[config.mk]
export PLATFORM = asap7
export DESIGN_NAME = block_check_sched
export DESIGN_NICKNAME = d
export VERILOG_FILES = /design/src/rtl/block_check_pkg.sv /design/src/rtl/block_check_sched_char_buf.sv /design/src/rtl/block_check_sched.sv
export SDC_FILE = /design/constraint.sdc
export NUM_CORES = 1
export LEC_CHECK = 0
export CORE_MARGIN = 0.75
export CORE_UTILIZATION = 60
export CORNER = TC
export DETAILED_ROUTE_END_ITERATION = 8
export DONT_BUFFER_PORTS = 1
export GPL_TIMING_DRIVEN = 1
export HOLD_SLACK_MARGIN = 6.0
export PLACE_DENSITY_LB_ADDON = 0.1
export SYNTH_ARGS = -nofsm -noshare
export SYNTH_HDL_FRONTEND = slang
export SYNTH_HIERARCHICAL = 1
export SYNTH_MINIMUM_KEEP_SIZE = 0
export SYNTH_SLANG_ARGS = --single-unit
export TNS_END_PERCENT = 1
[constraint.sdc]
# times in ps, capacitances in fF
create_clock -name clk -period 973 [get_ports clk]
set_clock_uncertainty 15 [all_clocks]
set_input_delay 145.95 -clock clk [delete_from_list [all_inputs] [get_ports clk]]
set_output_delay 145.95 -clock clk [all_outputs]
set_load 0.5 [all_outputs]
[src/rtl/block_check_pkg.sv]
// Shared types and constants for the begin/end check scheduler.
// Holds the FSM encoding, buffer depth default and the filler character.
package block_check_pkg;

  localparam int BUF_DEPTH_DEFAULT = 16;
  localparam logic [7:0] CHAR_SPACE = 8'h20;

  typedef enum logic [2:0] {
    S_IDLE,
    S_LOAD,
    S_DRAIN,
    S_CLR,
    S_PLAY,
    S_TAIL,
    S_SAMPLE,
    S_DONE
  } state_t;

  typedef struct packed {
    logic id;
    logic result;
    logic err;
  } done_t;

endpackage

[src/rtl/block_check_sched_char_buf.sv]
// Character store for one session.
// One synchronous write port, one asynchronous read port.
module char_buf #(
  parameter int DEPTH = 16,
  localparam int AW = (DEPTH > 1) ? $clog2(DEPTH) : 1
) (
  input  logic          clk,
  input  logic          we,
  input  logic [AW-1:0] waddr,
  input  logic [7:0]    wdata,
  input  logic [AW-1:0] raddr,
  output logic [7:0]    rdata
);

  logic [7:0] mem [DEPTH];

  // write accepted characters
  always_ff @(posedge clk) begin
    if (we) mem[waddr] <= wdata;
  end

  assign rdata = mem[raddr];

endmodule

[src/rtl/block_check_sched.sv]
// Arbitrates two string requesters, buffers one string,
// replays it into an external begin/end checker and reports.
module block_check_sched
  import block_check_pkg::*;
#(
  parameter int BUF_DEPTH = BUF_DEPTH_DEFAULT
) (
  input  logic       clk,
  input  logic       reset,
  input  logic       req0_valid,
  input  logic [7:0] req0_data,
  input  logic       req0_last,
  output logic       req0_ready,
  input  logic       req1_valid,
  input  logic [7:0] req1_data,
  input  logic       req1_last,
  output logic       req1_ready,
  output logic       chk_reset,
  output logic [7:0] chk_in,
  input  logic       chk_result,
  output logic       done_valid,
  output logic       done_id,
  output logic       done_result,
  output logic       done_err
);

  localparam int AW =
    (BUF_DEPTH > 1) ? $clog2(BUF_DEPTH) : 1;
  localparam int CW = $clog2(BUF_DEPTH + 1);

  state_t state;
  state_t nstate;

  logic [CW-1:0] cnt;
  logic [CW-1:0] k;
  logic          grant;
  logic          last_grant;
  logic          err;
  logic          res_q;
  logic          rst_q;

  logic          any;
  logic          pick;
  logic          sel_valid;
  logic          sel_last;
  logic [7:0]    sel_data;
  logic          take;
  logic          acc;
  logic          full;
  logic          play_end;
  logic          we;
  logic [7:0]    rdata;

  assign any  = req0_valid | req1_valid;
  assign pick = (req0_valid & req1_valid)
              ? ~last_grant : req1_valid;

  assign sel_valid = grant ? req1_valid : req0_valid;
  assign sel_last  = grant ? req1_last  : req0_last;
  assign sel_data  = grant ? req1_data  : req0_data;

  assign take = (state == S_LOAD) | (state == S_DRAIN);
  assign acc  = take & sel_valid;
  assign full = (cnt == CW'(BUF_DEPTH - 1));
  assign we   = (state == S_LOAD) & sel_valid;

  assign play_end = (k == cnt - CW'(1));

  char_buf #(
    .DEPTH (BUF_DEPTH)
  ) u_buf (
    .clk   (clk),
    .we    (we),
    .waddr (cnt[AW-1:0]),
    .wdata (sel_data),
    .raddr (k[AW-1:0]),
    .rdata (rdata)
  );

  // state register
  always_ff @(posedge clk) begin
    if (!reset) state <= S_IDLE;
    else        state <= nstate;
  end

  // next-state selection
  always_comb begin
    nstate = state;
    unique case (state)
      S_IDLE:   if (any) nstate = S_LOAD;
      S_LOAD: begin
        if (acc) begin
          if (sel_last)  nstate = S_CLR;
          else if (full) nstate = S_DRAIN;
        end
      end
      S_DRAIN:  if (acc && sel_last) nstate = S_CLR;
      S_CLR:    nstate = S_PLAY;
      S_PLAY:   if (play_end) nstate = S_TAIL;
      S_TAIL:   nstate = S_SAMPLE;
      S_SAMPLE: nstate = S_DONE;
      S_DONE:   nstate = S_IDLE;
      default:  nstate = S_IDLE;
    endcase
  end

  // session datapath: grant, fill count, play index, flags
  always_ff @(posedge clk) begin
    if (!reset) begin
      cnt        <= '0;
      k          <= '0;
      grant      <= 1'b0;
      last_grant <= 1'b1;
      err        <= 1'b0;
      res_q      <= 1'b0;
      rst_q      <= 1'b1;
    end else begin
      rst_q <= 1'b0;
      unique case (state)
        S_IDLE: begin
          cnt <= '0;
          k   <= '0;
          if (any) begin
            grant      <= pick;
            last_grant <= pick;
          end
        end
        S_LOAD: begin
          if (acc) begin
            cnt <= cnt + CW'(1);
            if (!sel_last && full) err <= 1'b1;
          end
        end
        S_CLR:    k     <= '0;
        S_PLAY:   k     <= k + CW'(1);
        S_SAMPLE: res_q <= chk_result;
        S_DONE:   err   <= 1'b0;
        default: ;
      endcase
    end
  end

  // outputs decoded from state
  always_comb begin
    req0_ready  = 1'b0;
    req1_ready  = 1'b0;
    chk_reset   = rst_q;
    chk_in      = CHAR_SPACE;
    done_valid  = 1'b0;
    done_id     = 1'b0;
    done_result = 1'b0;
    done_err    = 1'b0;
    unique case (state)
      S_LOAD, S_DRAIN: begin
        req0_ready = ~grant;
        req1_ready = grant;
      end
      S_CLR:  chk_reset = 1'b1;
      S_PLAY: chk_in    = rdata;
      S_DONE: begin
        done_valid  = 1'b1;
        done_id     = grant;
        done_result = res_q;
        done_err    = err;
      end
      default: ;
    endcase
  end

endmodule

# == Word-level counts from Yosys, hierarchy flattened ==
# Memories as Yosys holds them, arrays and structs flattened. A register that Yosys moved wholly into a read port is not among the register bits.
# Cells that the tools add are included.
# W data, S select, Z words.
# totals
n_memories,1
output_inout_bits,15
elab_cells,77
regBits,18
ram_bits,128
# mem_list
memory,words,width,rd,rd_clocked_by_memory_dff,wr,line_no,text
u_buf.mem,16,8,1,1,1,block_check_sched_char_buf.sv:15,logic [7:0] mem [DEPTH];
# op_classes
mux,30
eq_ne,15
n_reduce_logical,13
bitwise_logic,7
addsub,3
# op_table
operator,n
$pmux W3 S8,1
$pmux W5 S2,2
$mux W3,6
$mux W8,2
$mux W1,15
$eq A3 B3 Y1 const B,4
$add A5 B1 Y5 const B,2
$mux W4,2
$eq A3 B2 Y1 const B,2
$ne A2 B2 Y1 const B,3
$reduce_bool A2 Y1,3
$eq A5 B4 Y1 const B,1
$eq A5 B5 Y1,1
$mux W5,1
$reduce_and A5 Y1,1
$sub A5 B1 Y5 const B,1
$ne A2 B1 Y1 const B,2
$reduce_and A2 Y1,2
$reduce_or A2 Y1,2
$and A1 B1 Y1,3
$eq A3 B1 Y1 const B,1
$logic_not A3 Y1,1
$ne A3 B3 Y1 const B,1
$reduce_and A3 Y1,1
5 further kinds,8

# == Logic depth before layout (Yosys ltp) ==
# Gate-level depths: netlist (run 1).
# depth
depth_word,6
mapped_depth,10
ltp_nobuf,8

# == Cells and area by module ==
# The synthesis (run 1) kept the hierarchy.
# by_module_without_submodules
mod,instances,area_each_um2,cells_each
char_buf,1,90.454,694
block_check_sched,1,19.523,172

# == Worst setup path before layout (run 1) ==
# Ideal clock, no wire load.
# synth_timing
path_type,register -> output
start,"register, netlist name k[1]"
end,output chk_in[5]
path_stages_with_launch,9
n_path_buf,2
slack_ps,534.9
arrival_ps,277.1
cell_sequence,DFFHQNx1 INVx1 BUFx6f BUFx3 NAND2x1 OA211x2 OA33x2 AND2x2 OR3x1
# synth_lines
item,line_no,text
to (decl),block_check_sched.sv:19,"output logic [7:0] chk_in,"

==> flow_summary.yaml, run 1 <==
setup_path:
  critical-path-top-delay-family: "buffers and inverters"
  r2r_cells: 7
  startpoint: "k[1]"
  reg2reg_slack_ps: 520
  crit_buf_inv: 2
  cpMostUsedCell: "AND2x2"
  cp.required_ps: 812
  cp_slowest_cell: "DFFHQNx1"
  endpoint_kind: "output port"
  slowest_delay_ps: 76
  endpoint: "chk_in[3]"
  crit_path_start_kind: "register"
  worstPathArrival_ps: 481
  crit_cells: 7
  worstSetupPathType: "register to output port"
  cp_max_fo: 106
  path_cells: "INVx3, BUFx6f, NAND2x1, OA211x2, OA33x2, AND2x2, AND2x2"
  reg2reg_from: "state[0]"
  reg2reg_to: "u_buf/mem[8][3]"
sta:
  fin_setup_tns_ps: 0
  hold_viol_final: 0
  rsz0062_at_grt: "no"
  timing.final.crit_share_pct: 65.94
  period_minus_slack_ps: 641.6
  max_slew_margin_pct: 35.52
  tightestPinTransition_ps: 206.3
  clock.fmax_mhz: 1559
  finalMaxSlewViolations: 0
  setup_violations: 0
yosys:
  yosys.area.top_type_share_pct: 38.71
  synthTopCellsByArea: "DFFHQNx1 (39%), NAND2x1 (14%), OA21x2 (9.7%), OA211x2 (7.6%), BUFx6f (3.8%)"
  syn_area_sq_um: 110.0
  synth.distinct_cells: 34
  synth_area_per_cell_sq_um: 0.1270
  synth_common_cells: "NAND2x1 (173), DFFHQNx1 (146), OA21x2 (105)"
  synth-async-reset-ratio_pct: 0
  synth_cells: 866
  synth_nets: 889
  synth_seq_cells: 146
  yosys.area_share.xor_xnor_pct: 1.167
  synth-compound-area-share_pct: 24.92
  synthFlopType: "DFFHQNx1"
  yosysMostFrequentCell: "NAND2x1"
  yosys.area_share.simple_pct: 23.81
  synth_comb_area_leader: "compound AO/OA/AOI/OAI gates"
  synth_top_area_cell: "DFFHQNx1"
  yosysSeqAreaShare_pct: 38.71
  ys_warn_count: 33
  synthAdderAreaFrac_pct: 0
route:
  first_pass_iters: 4
  first_iter_violations: 232
  wl_m2_um: 888
  dr_wl_m3_um: 961
  m4WireLength_um: 159
  wire_per_inst_um: 2.191
  finalWirelength_um: 2027
  vias: 7218
  avgViaCountPerCell: 7.803
  final_antenna_net_count: 0
  drc: 0
grt:
  grt_max_degree: 107
  grt_pass1_wl_um: 3215
  grt_usage_pct: 11.10
  grt_pass1_vias: 6366
  overflow: 0
cts:
  clockRootBuffer: "BUFx4"
  clockBufferDepth: 2
  clk_pin_slew_ps: 16
  tritoncts: "built"
  cts_setup_buffers: 0
  clkSinkCount: 146
  htree_levels: 4
  cts_buffers: 17
  clk_latency_ps: 85
  ctsResizeCount: 0
  cts-hold-fix-buffers: 0
power_and_ir_drop:
  leakage_uw: 0.1079
  ir_drop_mv: 1.400
  powerDensity_nw_per_um2: 5069
  p_total_uw: 561.5
floorplan:
  core-area_sq_um: 178.6
  fp.dieW_um: 15.04
  dieArea_sq_um: 226.1
  boundaryPins: 38
  fp.dieH_um: 15.04
  floorplan.initialDensity_pct: 61.58
  rows: 49
worst_hold_path:
  min_path_type: "input port to register"
final_layout:
  drive_above_1_share_pct: 34.70
  fin_nets: 837
  syn_to_final_growth_pct: 0.7292
  antenna_cells: 0
outcome:
  status: "finished clean"
place:
  port_buffers: 0
  dpl.hpwl_um: 1366
  place_congestion: 0.5801
flow_run:
  maxCapViolCount: 0
## cell type report
type | count | area [sq um]
Fill cell | 914 | 67.83
Multi-Input combinational cell | 556 | 54.88
Sequential cell | 146 | 42.57
Clock buffer | 21 | 4.432
Inverter | 91 | 4.097
Tap cell | 98 | 2.858
Clock inverter | 11 | 1.706
Timing Repair Buffer | 2 | 0.2333
## metrics by stage
stage / cells / hold slack [ps] / instance area [sq um] / setup WS [ps] / utilization, %
final: 925 / 45.40 / 110.8 / 331.4 / 62.02
after CTS: 925 / 40.77 / 110.8 / 344.8 / 62.02
after global routing: 925 / 40.44 / 110.8 / 316.4 / 62.02
after floorplan: 866 / 48.89 / 110.0 / 534.9 / -
after detailed placement: 893 / 50.30 / 104.6 / 436.2 / 58.59
after global placement: 893 / 50.45 / 104.6 / 436.0 / 58.59
## metal layers
metal	up-vias	share of wire [%]	track usage (%)
M1	2794	-	-
M2	3996	44	27.89
M3	403	47	21.10
M4	25	7.8	3.318
M5	0	0.89	1.913
M6	0	0	0
M7	-	0	0
## sequential cells by signal (all words and copies together) (netlist names)
name        cells
rst_q           1
err             1
res_q           1
u_buf/mem     128
last_grant      1
k               5
grant           1
state           3
cnt             5
## placed cells by master, fill, tap and decap left out, drive strengths merged
cell type and count:
OA211 72, OAI21 2, AO21 50, OA21 105
XOR2 4, AND5 1, BUF 23, AND2 30
AND3 14, DFFHQN 146, NAND3 1, INV 99
NOR2 41, OR3 9, AO32 3, OR4 7
OR2 4, OR5 6, CKINVDC 3, NAND2 174
XNOR2 4, AOI211 1, OA33 16, AND4 6
AOI21 6
## worst min-delay path by stage
stage / from / endpoint / slack, ps / cells after the start
after global routing: reset / rst_q / 40 / 1
final: reset / rst_q / 45 / 1
after floorplan: u_buf/mem[1][5] / u_buf/mem[1][5] / 49 / 2
after global placement: u_buf/mem[4][5] / u_buf/mem[4][5] / 50 / 2
after detailed placement: u_buf/mem[1][5] / u_buf/mem[1][5] / 50 / 2
after CTS: reset / rst_q / 41 / 1
## kinds of logic after synthesis
logic type,count (synthesis)
AND/OR/NAND/NOR,293
flip-flops,146
XOR/XNOR,8
buffers and inverters,164
AO/OA/AOI/OAI,255
## power by group
group | switching, uW | leakage, uW | total (uW) | internal [uW]
clock | 77.5 | 0.00796 | 179 | 102
sequential | 23.4 | 0.0313 | 239 | 215
combinational | 69.0 | 0.0686 | 144 | 74.8
total | 170 | 0.108 | 562 | 392
## worst register-to-register path, stage by stage, from the launching register on
cell and delay, ps:
DFFHQNx1 109, INVx1 55, AOI21x1 30, AND2x2 40, INVx2 21, OR5x1 102, NAND2x1 40, OA21x2 26
Note: power is estimated with default switching activity, not from simulation.
==> run 2, diff against run 1 <==
CORE_UTILIZATION = 57   (was 60)
clock period = 541 ps   (was 973 ps; I/O delays follow)
==> flow_summary.yaml, run 2 (synthesis gave the netlist of run 1 again) <==
outcome:
  status: "finished clean"
floorplan:
  boundaryPins: 38
  dieArea_sq_um: 236.9
  fp.dieW_um: 15.39
  fp.dieH_um: 15.39
  floorplan.initialDensity_pct: 57.55
  core-area_sq_um: 191.1
  rows: 51
worst_hold_path:
  min_path_type: "input port to register"
final_layout:
  syn_to_final_growth_pct: 1.485
  top_register: "u_buf/mem"
  drive_above_1_share_pct: 35.17
  multi_input_area_sq_um: 54.88
  final_cell_mix: "NAND2x1 (173), DFFHQNx1 (146), OA21x2 (105)"
  final_common_cell: "NAND2x1"
  fin_nets: 843
  largestRegisters: "u_buf/mem x128, cnt x5, k x5"
  antenna_cells: 0
  seq_area_sq_um: 42.57
  fillers: 1017
  largest_register_ffs: 128
setup_path:
  path_cells: "INVx3, BUFx10, NAND2x1, OA211x2, OA33x2, AND2x2, AND2x2"
  r2r_cells: 8
  endpoint: "chk_in[3]"
  cp_slowest_cell: "DFFHQNx1"
  reg2reg_from: "grant"
  cp.required_ps: 445
  cpMostUsedCell: "AND2x2"
  worstPathArrival_ps: 414
  worstSetupPathType: "register to output port"
  slowest_delay_ps: 79
  reg2reg_to: "u_buf/mem[9][4]"
  cp_max_fo: 88
  reg2reg_slack_ps: 118
  startpoint: "k[1]"
  crit_path_start_kind: "register"
  endpoint_kind: "output port"
sta:
  period_minus_slack_ps: 510.6
  hold_viol_final: 0
  fin_setup_tns_ps: 0
  max_slew_margin_pct: 36.34
  tightestPinTransition_ps: 203.7
  timing.final.crit_share_pct: 94.38
  rsz0062_at_grt: "no"
  finalMaxSlewViolations: 0
  clock.fmax_mhz: 1959
  setup_violations: 0
route:
  wire_per_inst_um: 2.235
  finalWirelength_um: 2090
  first_pass_iters: 4
  vias: 7238
  first_iter_violations: 217
  avgViaCountPerCell: 7.741
  drc: 0
  final_antenna_net_count: 0
cts:
  tritoncts: "built"
  clockRootBuffer: "BUFx4"
  clk_latency_ps: 86
  clockBufferDepth: 2
  htree_levels: 4
  cts_buffers: 17
  clkSinkCount: 146
  clk_pin_slew_ps: 19
place:
  port_buffers: 0
  dpl.hpwl_um: 1339
  place_congestion: 0.5605
grt:
  grt_usage_pct: 10.69
  overflow: 0
  grt_pass1_vias: 6417
  grt_pass1_wl_um: 3267
  grt_max_degree: 89
power_and_ir_drop:
  ir_drop_mv: 2.890
  powerDensity_nw_per_um2: 9405
  p_total_uw: 1050
  leakage_uw: 0.1102
flow_run:
  maxCapViolCount: 0
run 2: worst min path at each step:
stage               depth (start not counted)               to             from  slack [ps]
floorplan                                   2  u_buf/mem[1][5]  u_buf/mem[1][5]          49
finish                                      2            res_q       chk_result          12
global route                                2            res_q       chk_result           8
detailed placement                          2  u_buf/mem[1][4]  u_buf/mem[1][4]          50
global placement                            2  u_buf/mem[0][6]  u_buf/mem[0][6]          50
CTS                                         2            res_q       chk_result          11
run 2: worst max-delay path: cells and delay by family, from the launching register on:
kind / cells / cell delay, ps
flops: 1 / 79
simple gates: 3 / 57
buf+inv: 2 / 78
compound gates: 2 / 83
run 2: routing by layer:
layer / wire (um) / global-route usage (%) / up-vias
M1: - / - / 2806
M2: 889 / 26.19 / 3948
M3: 971 / 20.35 / 435
M4: 184 / 2.929 / 49
M5: 45 / 2.728 / 0
M6: 0 / 0 / 0
M7: 0 / 0 / -
run 2: final cells by class:
| cell class | instances | area share (%) |
|---|---|---|
| flip-flops and latches | 146 | 38.14 |
| clock buffers | 26 | 5.147 |
| repair buffers | 8 | 0.7054 |
| clock inverters | 6 | 0.4964 |
| inverters | 91 | 3.671 |
| multi-input cells | 556 | 49.17 |
| well taps | 102 | 2.665 |
run 2: report_power, final:
| part | leakage (uW) | total (uW) | internal [uW] | switching (uW) |
|---|---|---|---|---|
| registers | 0.0313 | 417 | 387 | 29.6 |
| clock network | 0.00935 | 361 | 228 | 133 |
| logic | 0.0696 | 272 | 137 | 134 |
| total | 0.110 | 1050 | 752 | 297 |
run 2: per-stage QoR:
step	setup slack (ps)	hold slack, ps	utilization [%]	cells	instance area [sq um]
2_1_floorplan	167.7	48.89	-	866	110.0
3_3_place_gp	122.1	50.28	55.03	901	105.2
3_5_place_dp	122.0	50.28	55.03	901	105.2
4_1_cts	28.71	11.01	58.40	935	111.6
5_1_grt	13.46	7.605	58.40	935	111.6
6_report	30.42	11.61	58.40	935	111.6
run 2: timing repair:
| action | in CTS | in global routing |
|---|---|---|
| setup endpoints to repair | 0 | 0 |
| hold buffers | 2 | 0 |
| resized for setup | 0 | 0 |
| hold endpoints to repair | 18 | 0 |
| setup buffers | 0 | 0 |
